The PDK used here is ASAP7 with modified .lib files: the timing, capacitance and power values were changed, while the .lef, .gds and wire RC files are unchanged. All results below are for the modified .lib, and differ from what the original PDK gives.

==> src/rtl/mux_pkg.sv <==
// Shared definitions for the 2-to-1 word multiplexer.
//   MUX_DEFAULT_WIDTH : default data width used by mux_2x1 and mux_2x1_core
//   SEL_IN0 / SEL_IN1 : select encodings for in0 / in1
package mux_pkg;

  localparam int unsigned MUX_DEFAULT_WIDTH = 32;

  localparam logic SEL_IN0 = 1'b0;
  localparam logic SEL_IN1 = 1'b1;

endpackage : mux_pkg

==> src/rtl/mux_2x1_core.sv <==
// Combinational 2-to-1 word selector.
// Ports:
//   in0 [WIDTH] : data returned when sel selects in0
//   in1 [WIDTH] : data returned when sel selects in1
//   sel         : 0 -> in0, 1 -> in1; any unknown value falls back to in0
//   out [WIDTH] : selected word, zero latency
module mux_2x1_core
  import mux_pkg::*;
#(
  parameter int unsigned WIDTH = MUX_DEFAULT_WIDTH
) (
  input  logic [WIDTH-1:0] in0,
  input  logic [WIDTH-1:0] in1,
  input  logic             sel,
  output logic [WIDTH-1:0] out
);

  // A case with a default arm (rather than ?:) sends an X/Z select to in0
  // instead of merging both inputs into X.
  always_comb begin
    out = in0;
    case (sel)
      SEL_IN1: out = in1;
      SEL_IN0: out = in0;
      default: out = in0;
    endcase
  end

endmodule : mux_2x1_core

==> src/rtl/mux_2x1.sv <==
// Parameterised 2-to-1 word multiplexer with a combinational result and a
// registered copy of it. Optional parity bit on the registered copy, enabled
// by defining MUX_2X1_PARITY_EN.
// Ports:
//   clk           : rising-edge clock
//   rst           : synchronous active-high reset, has priority over en
//   in0, in1      : WIDTH-bit data inputs
//   sel           : select, 0 -> in0, 1 -> in1
//   en            : load enable for out_q / sel_q (/ out_par)
//   out   [WIDTH] : combinational mux result, never reset
//   out_q [WIDTH] : out registered on enabled edges, resets to 0
//   sel_q         : sel registered alongside out_q, resets to 0
//   out_par       : (MUX_2X1_PARITY_EN only) XOR-reduction of out_q, resets to 0
module mux_2x1
  import mux_pkg::*;
#(
  parameter int unsigned WIDTH = MUX_DEFAULT_WIDTH
) (
  input  logic             clk,
  input  logic             rst,
  input  logic [WIDTH-1:0] in0,
  input  logic [WIDTH-1:0] in1,
  input  logic             sel,
  input  logic             en,
  output logic [WIDTH-1:0] out,
  output logic [WIDTH-1:0] out_q,
  output logic             sel_q
`ifdef MUX_2X1_PARITY_EN
  ,
  output logic             out_par
`endif
);

  mux_2x1_core #(
    .WIDTH (WIDTH)
  ) u_core (
    .in0 (in0),
    .in1 (in1),
    .sel (sel),
    .out (out)
  );

  always_ff @(posedge clk) begin
    if (rst) begin
      out_q <= '0;
      sel_q <= SEL_IN0;
    end else if (en) begin
      out_q <= out;
      sel_q <= sel;
    end
  end

`ifdef MUX_2X1_PARITY_EN
  // Parity is taken from the word being loaded so it lines up with out_q
  // on the same edge instead of lagging it by one cycle.
  always_ff @(posedge clk) begin
    if (rst) begin
      out_par <= 1'b0;
    end else if (en) begin
      out_par <= ^out;
    end
  end
`endif

endmodule : mux_2x1

==> config.mk <==
export PLATFORM = asap7
export DESIGN_NAME = mux_2x1
export DESIGN_NICKNAME = d
export VERILOG_FILES = /design/src/rtl/mux_pkg.sv /design/src/rtl/mux_2x1_core.sv /design/src/rtl/mux_2x1.sv
export SDC_FILE = /design/constraint.sdc
export NUM_CORES = 1
export LEC_CHECK = 0
export BUFFER_PORTS_ARGS = -buffer_cell BUFx2_ASAP7_75t_R
export CAP_MARGIN = 20
export CORE_UTILIZATION = 42
export CORNER = WC
export DETAILED_ROUTE_END_ITERATION = 10
export PLACE_DENSITY = 0.76
export SLEW_MARGIN = 20
export SYNTH_ARGS = -nofsm -noshare
export SYNTH_HDL_FRONTEND = slang
export SYNTH_SLANG_ARGS = --single-unit
export WC_NLDM_LIB_FILES = /design/modified/asap7sc7p5t_AO_RVT_SS_nldm_211120.lib /design/modified/asap7sc7p5t_INVBUF_RVT_SS_nldm_220122.lib /design/modified/asap7sc7p5t_OA_RVT_SS_nldm_211120.lib /design/modified/asap7sc7p5t_SIMPLE_RVT_SS_nldm_211120.lib /design/modified/asap7sc7p5t_SEQ_RVT_SS_nldm_220123.lib
==> constraint.sdc <==
# times in ps, capacitances in fF
create_clock -name clk -period 220 [get_ports clk]
set_input_delay 44 -clock clk [delete_from_list [all_inputs] [get_ports clk]]
set_output_delay 44 -clock clk [all_outputs]
set_load 5 [all_outputs]
==> asap7_excerpts/config.mk <==
# Excerpt of asap7/config.mk
# A value set with ?= is a default, which the design's own settings replace.
export DONT_USE_CELLS          = *x1p*_ASAP7* *xp*_ASAP7*
export DONT_USE_CELLS          += SDF* ICG*
export IO_PLACER_H             ?= M4
export IO_PLACER_V             ?= M5
export PLACE_DENSITY ?= 0.60
export MIN_ROUTING_LAYER       ?= M2
export MIN_CLK_ROUTING_LAYER   ?= M4
export MAX_ROUTING_LAYER       ?= M7
==> asap7_excerpts/tech.lef <==
# Excerpt of asap7/lef/asap7_tech_1x_201209.lef
LAYER M2
  TYPE ROUTING ;
  DIRECTION HORIZONTAL ;
  WIDTH 0.018 ;
  PITCH 0.045 0.036 ;
END M2
LAYER M3
  TYPE ROUTING ;
  DIRECTION VERTICAL ;
  PITCH 0.036 ;
  WIDTH 0.018 ;
END M3
LAYER M4
  TYPE ROUTING ;
  DIRECTION HORIZONTAL ;
  PITCH 0.048 ;
  WIDTH 0.024 ;
END M4
LAYER M5
  TYPE ROUTING ;
  DIRECTION VERTICAL ;
  PITCH 0.048 ;
  WIDTH 0.024 ;
END M5
LAYER M6
  TYPE ROUTING ;
  DIRECTION HORIZONTAL ;
  PITCH 0.064 ;
  WIDTH 0.032 ;
END M6
LAYER M7
  TYPE ROUTING ;
  DIRECTION VERTICAL ;
  PITCH 0.064 ;
  WIDTH 0.032 ;
  TYPE ROUTING ;
  DIRECTION VERTICAL ;
END M7
# Excerpt of asap7/lef/asap7sc7p5t_28_R_1x_220121a.lef
SITE asap7sc7p5t
  CLASS CORE ;
  SIZE 0.054 BY 0.270 ;
END asap7sc7p5t
==> asap7_excerpts/setRC.tcl <==
# Excerpt of asap7/setRC.tcl
# kohm/um and fF/um, for estimates until the routed wires are extracted.
set_layer_rc -layer M2 -resistance 4.62311E-02 -capacitance 1.84542E-01
set_layer_rc -layer M3 -resistance 3.63251E-02 -capacitance 1.53955E-01
set_layer_rc -layer M4 -resistance 2.03083E-02 -capacitance 1.89434E-01
set_layer_rc -layer M5 -resistance 1.93005E-02 -capacitance 1.71593E-01
set_layer_rc -layer M6 -resistance 1.18619E-02 -capacitance 1.76146E-01
set_layer_rc -layer M7 -resistance 1.25311E-02 -capacitance 1.47030E-01
set_wire_rc -signal -resistance 3.23151E-02 -capacitance 1.73323E-01
set_wire_rc -clock -resistance 5.13971E-02 -capacitance 1.44549E-01
==> asap7_excerpts/modified/cells.lib <==
/* modified .lib: these are not the original PDK's values */
/* An excerpt, not the whole library; the values are the modified ones that the flow read. Cells:
   for some kinds of gate, the type with the most total area after synthesis of run 1. Some cells of
   the worst setup path after layout of run 1 are included. Delay tables are given for some arcs of
   that path, cut to the rows and columns near its slews and loads. Further tables are examples,
   with their first few index points only. All files have the units and conditions of the first.
   Everything else is left out. */
/* /design/modified/asap7sc7p5t_AO_RVT_SS_nldm_211120.lib (modified) */
library (asap7sc7p5t_AO_RVT_SS_nldm_211120) {
  delay_model : table_lookup;
  capacitive_load_unit (1,ff);
  leakage_power_unit : "1pW";
  time_unit : "1ps";
  voltage_unit : "1V";
  nom_voltage : 0.63;
  lu_table_template (delay_template_7x7_x1) {
    variable_1 : input_net_transition;
    variable_2 : total_output_net_capacitance;
  }
  cell (AO21x1_ASAP7_75t_R) {
    area : 0.08748;
    leakage_power () {
      value : 1228.59;
    }
    pin (Y) {
      direction : output;
      function : "(A1 * A2) + (B)";
      timing () {
        related_pin : "A1";
        timing_sense : positive_unate;
        timing_type : combinational;
        cell_rise (delay_template_7x7_x1) {
          index_1 ("5, 10, 20");
          index_2 ("0.72, 1.44");
          values ( \
            "22.0774, 26.7753", \
            "23.2071, 27.9078", \
            "25.3922, 30.0623" \
          );
        }
      }
    }
    pin (A1) {
      direction : input;
      capacitance : 0.463055;
      rise_capacitance : 0.463055;
      fall_capacitance : 0.456354;
    }
    pin (A2) {
      direction : input;
      capacitance : 0.475427;
      rise_capacitance : 0.475213;
      fall_capacitance : 0.475427;
    }
    pin (B) {
      direction : input;
      capacitance : 0.476227;
      rise_capacitance : 0.472807;
      fall_capacitance : 0.476227;
    }
  }
}
/* /design/modified/asap7sc7p5t_INVBUF_RVT_SS_nldm_220122.lib (modified) */
library (asap7sc7p5t_INVBUF_RVT_SS_nldm_211120) {
  lu_table_template (delay_template_7x7_x1) {
    variable_1 : input_net_transition;
    variable_2 : total_output_net_capacitance;
  }
  power_lut_template (power_template_7x7_x1) {
    variable_1 : input_transition_time;
    variable_2 : total_output_net_capacitance;
  }
  cell (BUFx6f_ASAP7_75t_R) {
    area : 0.1458;
    leakage_power () {
      value : 4978.78;
    }
    pin (Y) {
      direction : output;
      function : "A";
      timing () {
        related_pin : "A";
        timing_sense : positive_unate;
        timing_type : combinational;
        cell_rise (delay_template_7x7_x1) {
          index_1 ("5, 10, 20, 40");
          index_2 ("2.88, 5.76");
          values ( \
            "22.3815, 26.5102", \
            "24.4546, 28.6536", \
            "28.4384, 32.5327", \
            "35.6204, 39.6886" \
          );
        }
      }
      internal_power () {
        related_pin : "A";
        rise_power (power_template_7x7_x1) {
          index_1 ("5, 10");
          index_2 ("2.88, 5.76");
          values ( \
            "0.503561, 0.524992", \
            "0.497664, 0.518661" \
          );
        }
      }
    }
    pin (A) {
      direction : input;
      capacitance : 0.984931;
      rise_capacitance : 0.984931;
      fall_capacitance : 0.983858;
    }
  }
  cell (INVx1_ASAP7_75t_R) {
    area : 0.04374;
    leakage_power () {
      value : 424.295;
    }
    pin (Y) {
      direction : output;
      function : "!A";
      timing () {
        related_pin : "A";
        timing_sense : negative_unate;
        timing_type : combinational;
        cell_rise (delay_template_7x7_x1) {
          index_1 ("10, 20, 40, 80");
          index_2 ("0.72, 1.44");
          values ( \
            "8.42796, 11.8261", \
            "10.9512, 14.4207", \
            "14.5207, 19.3149", \
            "19.2455, 25.9211" \
          );
        }
      }
    }
    pin (A) {
      direction : input;
      capacitance : 0.532465;
      rise_capacitance : 0.532465;
      fall_capacitance : 0.531863;
    }
  }
}
/* /design/modified/asap7sc7p5t_OA_RVT_SS_nldm_211120.lib (modified) */
library (asap7sc7p5t_OA_RVT_SS_nldm_211120) {
  lu_table_template (delay_template_7x7_x1) {
    variable_1 : input_net_transition;
    variable_2 : total_output_net_capacitance;
  }
  power_lut_template (power_template_7x7_x1) {
    variable_1 : input_transition_time;
    variable_2 : total_output_net_capacitance;
  }
  cell (OA21x2_ASAP7_75t_R) {
    area : 0.10206;
    leakage_power () {
      value : 1472.45;
    }
    pin (Y) {
      direction : output;
      function : "(A1 * B) + (A2 * B)";
      timing () {
        related_pin : "A1";
        timing_sense : positive_unate;
        timing_type : combinational;
        cell_rise (delay_template_7x7_x1) {
          index_1 ("5, 10, 20");
          index_2 ("1.44, 2.88");
          values ( \
            "35.0289, 41.7594", \
            "36.8049, 43.5448", \
            "40.8096, 47.5173" \
          );
        }
      }
      internal_power () {
        related_pin : "B";
        when : "(!A1 * A2)";
        rise_power (power_template_7x7_x1) {
          index_1 ("5, 10");
          index_2 ("1.44, 2.88");
          values ( \
            "0.118382, 0.123583", \
            "0.116726, 0.121743" \
          );
        }
      }
    }
    pin (A1) {
      direction : input;
      capacitance : 0.528395;
      rise_capacitance : 0.523581;
      fall_capacitance : 0.528395;
    }
    pin (A2) {
      direction : input;
      capacitance : 0.559212;
      rise_capacitance : 0.559212;
      fall_capacitance : 0.558409;
    }
    pin (B) {
      direction : input;
      capacitance : 0.547556;
      rise_capacitance : 0.547556;
      fall_capacitance : 0.541313;
    }
  }
}
/* /design/modified/asap7sc7p5t_SIMPLE_RVT_SS_nldm_211120.lib (modified) */
library (asap7sc7p5t_SIMPLE_RVT_SS_nldm_211120) {
  lu_table_template (delay_template_7x7_x1) {
    variable_1 : input_net_transition;
    variable_2 : total_output_net_capacitance;
  }
  cell (AND2x2_ASAP7_75t_R) {
    area : 0.08748;
    leakage_power () {
      value : 1829.35;
    }
    pin (Y) {
      direction : output;
      function : "(A * B)";
      timing () {
        related_pin : "A";
        timing_sense : positive_unate;
        timing_type : combinational;
        cell_rise (delay_template_7x7_x1) {
          index_1 ("5, 10, 20");
          index_2 ("1.44, 2.88");
          values ( \
            "23.2319, 27.8902", \
            "24.4026, 29.0586", \
            "26.5533, 31.1948" \
          );
        }
      }
    }
    pin (A) {
      direction : input;
      capacitance : 0.384847;
      rise_capacitance : 0.384847;
      fall_capacitance : 0.375952;
    }
    pin (B) {
      direction : input;
      capacitance : 0.421734;
      rise_capacitance : 0.421304;
      fall_capacitance : 0.421734;
    }
  }
  cell (NAND2x1_ASAP7_75t_R) {
    area : 0.08748;
    leakage_power () {
      value : 1091.29;
    }
    pin (Y) {
      direction : output;
      function : "(!A) + (!B)";
      timing () {
        related_pin : "A";
        timing_sense : negative_unate;
        timing_type : combinational;
        cell_rise (delay_template_7x7_x1) {
          index_1 ("5, 10");
          index_2 ("0.72, 1.44, 2.88");
          values ( \
            "11.775, 15.5087, 22.8188", \
            "13.0684, 16.8342, 24.1746" \
          );
        }
      }
    }
    pin (A) {
      direction : input;
      capacitance : 0.980393;
      rise_capacitance : 0.980393;
      fall_capacitance : 0.945965;
    }
    pin (B) {
      direction : input;
      capacitance : 0.979911;
      rise_capacitance : 0.979813;
      fall_capacitance : 0.979911;
    }
  }
}
/* /design/modified/asap7sc7p5t_SEQ_RVT_SS_nldm_220123.lib (modified) */
library (asap7sc7p5t_SEQ_RVT_SS_nldm_220123) {
  lu_table_template (delay_template_7x7) {
    variable_1 : input_net_transition;
    variable_2 : total_output_net_capacitance;
  }
  power_lut_template (passive_power_template_7x1) {
    variable_1 : input_transition_time;
  }
  cell (DFFHQNx1_ASAP7_75t_R) {
    area : 0.2916;
    leakage_power () {
      value : 2077.84;
    }
    pin (QN) {
      direction : output;
      function : "IQN";
      timing () {
        related_pin : "CLK";
        timing_sense : non_unate;
        timing_type : rising_edge;
        cell_fall (delay_template_7x7) {
          index_1 ("40, 80, 160");
          index_2 ("0.72, 1.44, 2.88");
          values ( \
            "77.9583, 85.9262, 98.4874", \
            "88.1721, 96.1315, 108.687", \
            "102.454, 110.419, 123.01" \
          );
        }
      }
    }
    pin (CLK) {
      direction : input;
      capacitance : 0.424306;
      rise_capacitance : 0.424239;
      fall_capacitance : 0.424306;
      internal_power () {
        when : "(!D * !QN)";
        fall_power (passive_power_template_7x1) {
          index_1 ("5, 10");
          values ( \
            "0.505458, 0.503103" \
          );
        }
      }
    }
    pin (D) {
      direction : input;
      capacitance : 0.49849;
      rise_capacitance : 0.49849;
      fall_capacitance : 0.492724;
    }
    ff (IQN,IQNN) {
      clocked_on : "CLK";
      next_state : "!D";
    }
  }
}
# results with the modified .lib
; ---- The excerpt's cells in the synthesized netlist of run 1
[synth_cell_usage]
columns = cell_type, count, total_area_um2
row1 = DFFHQNx1, 33, 9.623
row2 = OA21x2, 60, 6.124
row3 = BUFx6f, 32, 4.666
row4 = AND2x2, 32, 2.799
row5 = AO21x1, 32, 2.799
row6 = INVx1, 35, 1.531
row7 = NAND2x1, 3, 0.262
row8 = other types (4), 23, 1.881
row9 = total, 250, 29.685

; ---- Worst setup path after layout of run 1, arc by arc
; Extracted parasitics: loads include the wires, and delays are computed at the effective capacitance, not at the whole load.
[layout_path_start]
path_type = reg2out
launch_clk_at_ps = 78.7
[layout_arcs]
columns = cell_type, arc, edges, wire_delay_in_ps, input_slew_ps, fanout, load_fF, cell_delay_ps, t_out_ps
row1 = DFFHQNx1, CLK -> QN, rise -> fall, 0.0, 49.9, 2, 1.34, 87.4, 166.0
row2 = INVx1, A -> Y, fall -> rise, 0.1, 37.0, 1, 1.14, 16.6, 182.7
row3 = BUFx6f, A -> Y, rise -> rise, 0.1, 19.4, 1, 5.50, 31.5, 214.4
[layout_path_end]
arrival_ps = 215.2
required_ps = 176.0
slack_ps = -39.2

# results with the modified .lib
==> impl_metrics.tcl, run 1 <==
set metrics [dict create \
    viasPerCell 5.68 \
    rel_slew_slack_pct 84.4 \
    drt_pre_antenna_iters 2 \
    yosys_warnings 1 \
    num_antenna_cells 0 \
    grt_overflow 0 \
    cts-htree-levels 2 \
    min_delay_path_depth 3 \
    r2r_start "out_q[4]" \
    grt_max_degree 34 \
    seq_area_frac_synth_pct 32.4 \
    netlist_top_cells_area "DFFHQNx1_ASAP7_75t_R (32%), OA21x2_ASAP7_75t_R (21%), BUFx6f_ASAP7_75t_R (16%)" \
    cts.sink_count 33 \
    post-route-cell-area_um2 55.3 \
    finalSetupTns_ps -2183 \
    fp.coreArea_um2 67.8 \
    run_status "complete, but fails checks" \
    final_period_minus_worst_setup_slack_ps 259 \
    number_of_buffers_inserted_during_clock_tree_synthesis 5 \
    final-max-slew-violation-count 0 \
    die-area_um2 108 \
    row_count 30 \
    route.vias.total 2950 \
    first_global_vias 2908 \
    count_of_different_cell_masters_after_synthesis 11 \
    critical_path_arrival_ps 215 \
    cp_launch_point "out_q[30]" \
    post_synth_design_cell_area_um2 29.7 \
    worst_setup_path_start_kind "flip-flop" \
    timing_hold_violations_final 0 \
    place_hpwl_um 548 \
    wl_per_cell_um 1.86 \
    syn-num-nets 318 \
    clock_path_buffers 2 \
    p_leak_nw 744 \
    timing.hold.worst_endpoint "out_q[21]" \
    postPlaceCellArea_um2 39.2 \
    critPathMaxFanout 2 \
    irDropWorstVdd_v 0.00282 \
    required_time_at_the_worst_slack_endpoint_ps 176 \
    drc 0 \
    failed_checks "negative setup slack" \
    postSynthRegisterBits 33 \
    postLayoutSetupSlackWorst_ps -39.2 \
    timing.reg2reg.worst_path_depth 5 \
    design_power_total_w 0.000518 \
    fmax_mhz 3860 \
    post-synth-top-area-cell "DFFHQNx1_ASAP7_75t_R" \
    synth.avg_cell_area_um2 0.119 \
    layout_worst_path_cycle_share_pct 118 \
    mostFrequentLayoutCell "BUFx3_ASAP7_75t_R" \
    cts_tree "built" \
    layout_common_cells "BUFx3_ASAP7_75t_R (96), BUFx6f_ASAP7_75t_R (84), BUFx2_ASAP7_75t_R (72), OA21x2_ASAP7_75t_R (60), INVx1_ASAP7_75t_R (34)" \
    fin_util_pct 81.5 \
    grtUsageTotal_pct 10.0 \
    globalplace.congestion 0.521 \
    grt_setup_unrepaired "yes" \
    worstMarginPinSlew_ps 50.0 \
    die_w_um 10.4 \
    postRouteAntennaNets 0 \
    worstHoldStart "in0[21]" \
    num-fill-cells 295 \
    worst-setup-path-type "reg -> out" \
    whs_ps 35.8 \
    cap_viol_max_count 0 \
    r2r-end "out_q[4]" \
    die_h_um 10.4 \
    io_buffer_count 132 \
    drtIter0Drc 33 \
    io-pin-count 133 \
    setup_viol_count_final 81 \
    flop_to_flop_setup_slack_ps -19 \
    floorplan.initialDensity_pct 43.8 \
    syn-instance-count 250 \
    global_route_wire_length_before_repair_um 1380 \
    final_nets 527 \
    worst_clock_skew_ps 0 \
    path_clk_slew_ps 50 \
    synthDominantCellAreaShare_pct 32.4 \
    cellPowerDensity_nw_per_um2 9370 \
    clock_latency_ps 79 \
    setup.worst_path.end_class "output pin" \
    min_path_type "in -> reg" \
    synthToLayoutAreaGrowth_pct 86.2 \
    drive_above_1_share_pct 77.8 \
    totalWireLength_um 964 \
    ctsRootBufferMaster "BUFx2_ASAP7_75t_R" \
]
cells by family (layout without fill, tap and decap cells):
group | after synthesis | in the layout | synth area share (%)
AND/OR/NAND/NOR | 35 | 35 | 10.3
flip-flops | 33 | 33 | 32.4
AO/OA/AOI/OAI | 95 | 95 | 31.2
buffers and inverters | 87 | 296 | 26.0
through the flow:
stage          cells  setup slack, ps
4_1_cts          485            -44.2
5_1_grt          519            -51.5
2_1_floorplan    250            -2.59
3_5_place_dp     432            -59.7
3_3_place_gp     432            -56.1
6_report         519            -39.2
synthesized netlist by cell type, drive strengths merged:
cell type / n
AND2: 32
BUF: 51
NAND2: 3
OA21: 60
DFFHQN: 33
INV: 36
AO21: 32
OA211: 3
registers in the layout (all words and copies together), names as in the netlist:
register and count:
out_q 32, sel_q 1
per-layer routing:
metal | global-route usage, % | routed length [µm] | up-vias
M7 | 0 | 0 | -
M6 | 0 | 0 | 0
M5 | 5.15 | 68 | 0
M4 | 4.25 | 87 | 72
M3 | 22.2 | 495 | 197
M2 | 17.1 | 313 | 1504
M1 | - | - | 1177
layout make-up:
type	instances	area [µm²]	area share, %
tap	60	1.75	3.16
timing repair buffer	253	27.3	49.4
clock buffer	7	0.554	1.00
sequential	33	9.62	17.4
multi-input combinational	130	14.2	25.7
inverter	36	1.87	3.38
report_power, final:
part | switching [W] | internal, W
logic | 0.0000958 | 0.000174
clock network | 0.0000415 | 0.0000358
registers | 0.00000284 | 0.000167
total | 0.000140 | 0.000377
worst max path at each step:
stage / end / slack, ps
finish: out_q[30] / -39
global route: out_q[30] / -51
CTS: out_q[31] / -44
detailed placement: out[23] / -60
global placement: out[11] / -56
floorplan: out_q[10] / -3
worst max-delay path: stages (launching register included):
cell                  delay (ps)
DFFHQNx1_ASAP7_75t_R          87
INVx1_ASAP7_75t_R             17
BUFx6f_ASAP7_75t_R            32
repair_timing:
item / in CTS / in global routing
setup endpoints to repair: 65 / 66
pin swaps: 31 / 0
gates resized for setup: 199 / 14
gates cloned: 4 / 0
setup buffers: 42 / 35
hold buffers: 0 / 0
hold endpoints to repair: 0 / 0
(Power assumes the default switching activity.)
==> run 2: changes to the inputs <==
--- a/config.mk
+++ b/config.mk
@@ -7,10 +7,12 @@
 export LEC_CHECK = 0
 export BUFFER_PORTS_ARGS = -buffer_cell BUFx2_ASAP7_75t_R
 export CAP_MARGIN = 20
+export CORE_ASPECT_RATIO = 0.7
 export CORE_UTILIZATION = 42
 export CORNER = WC
 export DETAILED_ROUTE_END_ITERATION = 10
 export PLACE_DENSITY = 0.76
+export REMOVE_ABC_BUFFERS = 1
 export SLEW_MARGIN = 20
 export SYNTH_ARGS = -nofsm -noshare
 export SYNTH_HDL_FRONTEND = slang
# results with the modified .lib
==> impl_metrics.tcl, run 2 (synthesis results as in run 1) <==
set metrics [dict create \
    cts_tree "built" \
    dpl_worst_slack_ps -56.6 \
    p_leak_nw 741 \
    wl_per_cell_um 1.95 \
    dr_wl_m3_um 453 \
    num_antenna_cells 0 \
    drive_above_1_share_pct 77.7 \
    fp.coreArea_um2 67.4 \
    min_path_type "in -> reg" \
    grtUsageTotal_pct 10.5 \
    layout_worst_path_cycle_share_pct 120 \
    run_status "complete, but fails checks" \
    netSwitchingFraction_pct 27.7 \
    ctsRootBufferMaster "BUFx2_ASAP7_75t_R" \
    route.vias.total 3008 \
    grt_max_degree 19 \
    worst-setup-path-type "reg -> out" \
    critical_path_arrival_ps 219 \
    globalplace.congestion 0.537 \
    final-max-slew-violation-count 0 \
    cap_viol_max_count 0 \
    final_period_minus_worst_setup_slack_ps 263 \
    whs_ps 37.1 \
    die-area_um2 109 \
    required_time_at_the_worst_slack_endpoint_ps 176 \
    critPathMaxFanout 2 \
    grt_setup_unrepaired "yes" \
    hold_bufs_at_cts 0 \
    drtIter0Drc 26 \
    timing.critical_path.buf_inv 2 \
    clock_latency_ps 78 \
    io_buffer_count 132 \
    grt_overflow 0 \
    clock_path_buffers 2 \
    totalWireLength_um 999 \
    floorplan.initialDensity_pct 44.0 \
    global_route_wire_length_before_repair_um 1430 \
    synthToLayoutAreaGrowth_pct 85.2 \
    multi_input_comb_area_um2 14.2 \
    finalSetupTns_ps -2056 \
    max_stage_delay_ps 89 \
    power_frac_seq_pct 33.5 \
    io-pin-count 133 \
    postLayoutSetupSlackWorst_ps -43.2 \
    register_containing_the_most_flip_flops_in_the_final_layout "out_q" \
    viasPerCell 5.88 \
    worst_clock_skew_ps 0 \
    worst_path_dominant_cell_family "flip-flops" \
    num-fill-cells 283 \
    total_switching_power_w 0.000141 \
    die_h_um 9.03 \
    worst_setup_path_start_kind "flip-flop" \
    die_w_um 12.0 \
    setup.worst_path.end_class "output pin" \
    rel_slew_slack_pct 85.0 \
    layout_top_registers "out_q x32, sel_q x1" \
    post-route-cell-area_um2 55.0 \
    timing_hold_violations_final 0 \
    fmax_mhz 3800 \
    cts.sink_count 33 \
    regArea_um2 9.62 \
    postRouteAntennaNets 0 \
    timing.critical_path.cells "INVx1 > BUFx6f" \
    largest_register_ff_count 32 \
    cellPowerDensity_nw_per_um2 9260 \
    first_global_vias 2917 \
    layout_common_cells "BUFx3_ASAP7_75t_R (102), BUFx6f_ASAP7_75t_R (81), BUFx2_ASAP7_75t_R (71), OA21x2_ASAP7_75t_R (60), INVx1_ASAP7_75t_R (35)" \
    irDropWorstVdd_v 0.00362 \
    row_count 25 \
    power_frac_clock_pct 13.1 \
    final_nets 531 \
    number_of_buffers_inserted_during_clock_tree_synthesis 5 \
    path_clk_slew_ps 48 \
    mostFrequentLayoutCell "BUFx3_ASAP7_75t_R" \
    drt_pre_antenna_iters 2 \
    cts-htree-levels 2 \
    setup_viol_count_final 77 \
    wl_m2_um 353 \
    timing.critical_path.slowest_stage_cell "DFFHQNx1_ASAP7_75t_R" \
    failed_checks "negative setup slack" \
    place_hpwl_um 586 \
    p_int_w 0.000367 \
    worstMarginPinSlew_ps 48.1 \
    power.share.combinational_pct 53.5 \
    postPlaceCellArea_um2 38.9 \
    drc 0 \
    m4WireLength_um 137 \
]
## run 2: changes by cell type in the layout (fill, tap and decap cells not counted)
| cell | change |
|---|---|
| INVx2_ASAP7_75t_R | -1 |
| BUFx4f_ASAP7_75t_R | -1 |
| BUFx12f_ASAP7_75t_R | +1 |
| BUFx3_ASAP7_75t_R | +6 |
| INVx1_ASAP7_75t_R | +1 |
| BUFx6f_ASAP7_75t_R | -3 |
| BUFx2_ASAP7_75t_R | -1 |
| INVx3_ASAP7_75t_R | +2 |
| CKINVDCx8_ASAP7_75t_R | -1 |
## run 2: power by group through the flow
stage / combinational [W] / sequential [W] / clock [W]
finish: 0.000272 / 0.000170 / 0.0000664
global placement: 0.000166 / 0.000176 / 0
CTS: 0.000246 / 0.000170 / 0.0000669
detailed placement: 0.000167 / 0.000176 / 0
global route: 0.000279 / 0.000170 / 0.0000712
floorplan: 0.0000876 / 0.000176 / 0
## run 2: layout make-up
type	count	area share, %
repair buffers	257	50.3
well taps	50	2.65
multi-input cells	130	25.8
inverters	36	2.92
flip-flops and latches	33	17.5
clock buffers	5	0.663
clock inverters	1	0.133
## run 2: stage by stage
stage               instances  util, %  power (W)
floorplan                 199        -   0.000264
global placement          423     57.8   0.000343
detailed placement        423     57.8   0.000344
CTS                       477     75.9   0.000483
global route              512     81.5   0.000521
finish                    512     81.5   0.000509
## run 2: worst paths after layout
kind	start	endpoint	slack, ps	cells after the start
worst min register to register	sel_q	sel_q	119	2
worst min-delay path	in0[1]	out_q[1]	37	3
worst max register to register	out_q[4]	out_q[4]	-15	5
worst max-delay path	out_q[31]	out_q[31]	-43	2
## run 2: repair_timing
action                                  4_1_cts  5_1_grt
gates resized for setup                     194       14
setup buffers                                45       33
pin swaps                                    32        2
endpoints found under the hold margin         0        0
cloned                                        3        2
endpoints found under the setup margin       65       65
## run 2: layer usage
layer | share of wire, % | global-route usage (%)
M2 | 35 | 20.0
M3 | 45 | 21.2
M4 | 14 | 6.81
M5 | 5.4 | 3.37
M6 | 0 | 0
M7 | 0 | 0
## run 2: worst register-to-register path, stage delays in order (launching register included)
cell,delay (ps)
DFFHQNx1_ASAP7_75t_R,79
INVx1_ASAP7_75t_R,18
BUFx3_ASAP7_75t_R,29
BUFx3_ASAP7_75t_R,24
OA21x2_ASAP7_75t_R,34
OA21x2_ASAP7_75t_R,37
==> run 3: changes to the inputs <==
--- a/config.mk
+++ b/config.mk
@@ -5,10 +5,11 @@
 export SDC_FILE = /design/constraint.sdc
 export NUM_CORES = 1
 export LEC_CHECK = 0
+export ABC_AREA = 1
 export BUFFER_PORTS_ARGS = -buffer_cell BUFx2_ASAP7_75t_R
 export CAP_MARGIN = 20
 export CORE_ASPECT_RATIO = 0.7
-export CORE_UTILIZATION = 42
+export CORE_UTILIZATION = 45
 export CORNER = WC
 export DETAILED_ROUTE_END_ITERATION = 10
 export PLACE_DENSITY = 0.76
# results with the modified .lib
==> impl_metrics.tcl, run 3 <==
set metrics [dict create \
    worst_clock_skew_ps 0 \
    timing.hold.worst_endpoint "out_q[18]" \
    fmax_mhz 3780 \
    grt.m2_usage_pct 19.4 \
    count_of_different_cell_masters_after_synthesis 16 \
    io-pin-count 133 \
    hold_bufs_at_cts 0 \
    path_clk_slew_ps 35 \
    whs_ps 5.22 \
    totalWireLength_um 1140 \
    register_containing_the_most_flip_flops_in_the_final_layout "out_q" \
    layout_top_registers "out_q x32, sel_q x1" \
    post_synth_design_cell_area_um2 39.8 \
    synthToLayoutAreaGrowth_pct 73.8 \
    irDropWorstVdd_v 0.00629 \
    timing_hold_violations_final 0 \
    setup_viol_count_final 64 \
    wl_per_cell_um 1.75 \
    cts_tree "built" \
    global_route_wire_length_before_repair_um 1720 \
    cap_viol_max_count 0 \
    p_leak_nw 872 \
    cellPowerDensity_nw_per_um2 8410 \
    postRouteAntennaNets 0 \
    synth.avg_cell_area_um2 0.115 \
    r2r_start "out_q[21]" \
    drc 0 \
    synthDominantCellAreaShare_pct 24.1 \
    grtUsageTotal_pct 10.2 \
    drtIter0Drc 42 \
    cts.sink_count 33 \
    timing.critical_path.buf_inv 2 \
    worstHoldStart "in1[18]" \
    postLayoutSetupSlackWorst_ps -44.8 \
    timing.reg2reg.worst_path_depth 5 \
    worst_path_dominant_cell_family "flip-flops" \
    wl_m2_um 374 \
    route.vias.total 3700 \
    grt_util_m4_pct 5.95 \
    ys_dominant_reg_cell "DFFHQNx1_ASAP7_75t_R" \
    r2r-end "out_q[21]" \
    run_status "complete, but fails checks" \
    die_w_um 13.2 \
    viasPerCell 5.68 \
    number_of_buffers_inserted_during_clock_tree_synthesis 5 \
    final_nets 662 \
    m3_layer_usage_reported_by_global_route_pct 21.4 \
    final_period_minus_worst_setup_slack_ps 265 \
    cts-htree-levels 2 \
    globalplace.congestion 0.531 \
    worst_setup_path_start_kind "flip-flop" \
    die-area_um2 131 \
    seq_area_frac_synth_pct 24.1 \
    post-synth-top-area-cell "DFFHQNx1_ASAP7_75t_R" \
    grt_max_degree 16 \
    place_hpwl_um 673 \
    grt_setup_unrepaired "yes" \
    failed_checks "negative setup slack" \
    library_cell_with_the_highest_instance_count_after_synthesis "INVx1_ASAP7_75t_R" \
    row_count 28 \
    async_reset_ff_share_pct 0 \
    layout_worst_path_cycle_share_pct 120 \
    final-max-slew-violation-count 0 \
    flop_to_flop_setup_slack_ps 18 \
    timing.critical_path.cells "INVx1 > BUFx6f" \
    io_buffer_count 132 \
    timing.critical_path.slowest_stage_cell "DFFHQNx1_ASAP7_75t_R" \
    netlist_top_cells_area "DFFHQNx1_ASAP7_75t_R (24%), NOR3x1_ASAP7_75t_R (13%), NOR2x2_ASAP7_75t_R (12%)" \
    drive_above_1_share_pct 66.6 \
    m4WireLength_um 151 \
    grt_busiest_layer "M3" \
    critical_path_arrival_ps 221 \
    post_synth_most_frequent_cells "INVx1_ASAP7_75t_R (97), DFFHQNx1_ASAP7_75t_R (33), NOR2x1_ASAP7_75t_R (33)" \
    dr_wl_m3_um 565 \
    syn-instance-count 347 \
    floorplan.initialDensity_pct 47.2 \
    clock_path_buffers 2 \
    die_h_um 9.87 \
    max_stage_delay_ps 86 \
    postSynthRegisterBits 33 \
    ctsRootBufferMaster "BUFx4_ASAP7_75t_R" \
    largest_register_ff_count 32 \
    worst-setup-path-type "reg -> out" \
    worstMarginPinSlew_ps 50.6 \
    mostFrequentLayoutCell "BUFx3_ASAP7_75t_R" \
    drt_pre_antenna_iters 3 \
    rel_slew_slack_pct 84.2 \
    grt_overflow 0 \
    required_time_at_the_worst_slack_endpoint_ps 176 \
    clock_latency_ps 84 \
    dpl.cell_count 558 \
    fp.coreArea_um2 84.5 \
    min_path_type "in -> reg" \
    num_antenna_cells 0 \
    min_delay_path_depth 4 \
    layout_common_cells "BUFx3_ASAP7_75t_R (109), INVx1_ASAP7_75t_R (97), BUFx6f_ASAP7_75t_R (75), BUFx2_ASAP7_75t_R (66), NOR2x2_ASAP7_75t_R (63)" \
    first_global_vias 3714 \
    final-instance-count-excl-fill 651 \
    yosys_warnings 1 \
    critPathMaxFanout 2 \
    setup.worst_path.end_class "output pin" \
]
-- run 3: cell type report --
| type | instances | area, µm² |
|---|---|---|
| fill | 361 | 15.3 |
| clock inverter | 1 | 0.0729 |
| sequential | 33 | 9.62 |
| timing repair buffer | 262 | 28.4 |
| clock buffer | 7 | 0.744 |
| tap | 56 | 1.63 |
| inverter | 98 | 4.30 |
| multi-input combinational | 194 | 24.4 |
-- run 3: worst min-delay path: stages --
cell and delay [ps]:
BUFx2_ASAP7_75t_R 26, AND2x2_ASAP7_75t_R 23, NOR3x1_ASAP7_75t_R 13, NOR2x2_ASAP7_75t_R 10
-- run 3: power breakdown --
group	switching [W]	internal, W	total [W]
Clock	0.0000476	0.0000586	0.000106
Sequential	0.00000513	0.000168	0.000174
Combinational	0.000120	0.000182	0.000303
Total	0.000173	0.000409	0.000582
-- run 3: kinds of logic (layout without fill, tap and decap cells) --
group,after synthesis,after routing,share of synthesized area (%)
flip-flops,33,33,24.1
AO/OA/AOI/OAI,65,65,17.9
buffers and inverters,120,368,19.1
AND/OR/NAND/NOR,129,129,38.9
-- run 3: stage by stage --
step | util (%) | total power [W] | TNS, ps | instance area [µm²] | setup slack [ps]
after floorplan | - | 0.000298 | -1955 | 36.6 | -59.8
after CTS | 79.1 | 0.000568 | -1527 | 66.8 | -46.5
after global placement | 61.9 | 0.000378 | -3089 | 52.3 | -78.8
final | 81.9 | 0.000582 | -1597 | 69.2 | -44.8
after global routing | 81.9 | 0.000597 | -1987 | 69.2 | -55.1
after detailed placement | 61.9 | 0.000380 | -3163 | 52.3 | -80.6
-- run 3: worst max-delay path by stage --
stage / from / end / slack [ps] / depth (start not counted)
6_report: out_q[12] / out_q[12] / -45 / 2
4_1_cts: out_q[18] / out_q[18] / -46 / 2
5_1_grt: out_q[25] / out_q[25] / -55 / 2
2_1_floorplan: en / out_q[0] / -60 / 3
3_3_place_gp: sel / out[14] / -79 / 5
3_5_place_dp: sel / out[21] / -81 / 5
-- run 3: routing by layer --
| metal | up-vias | share of wire (%) |
|---|---|---|
| M7 | - | 0 |
| M2 | 1889 | 33 |
| M3 | 240 | 50 |
| M6 | 0 | 0 |
| M5 | 0 | 4.2 |
| M4 | 59 | 13 |
| M1 | 1512 | - |
-- run 3: repair_timing --
| item | CTS | global route |
|---|---|---|
| gates resized for setup | 250 | 3 |
| cloned | 8 | 0 |
| setup endpoints to repair | 65 | 65 |
| pin swaps | 30 | 1 |
| setup buffers | 52 | 25 |
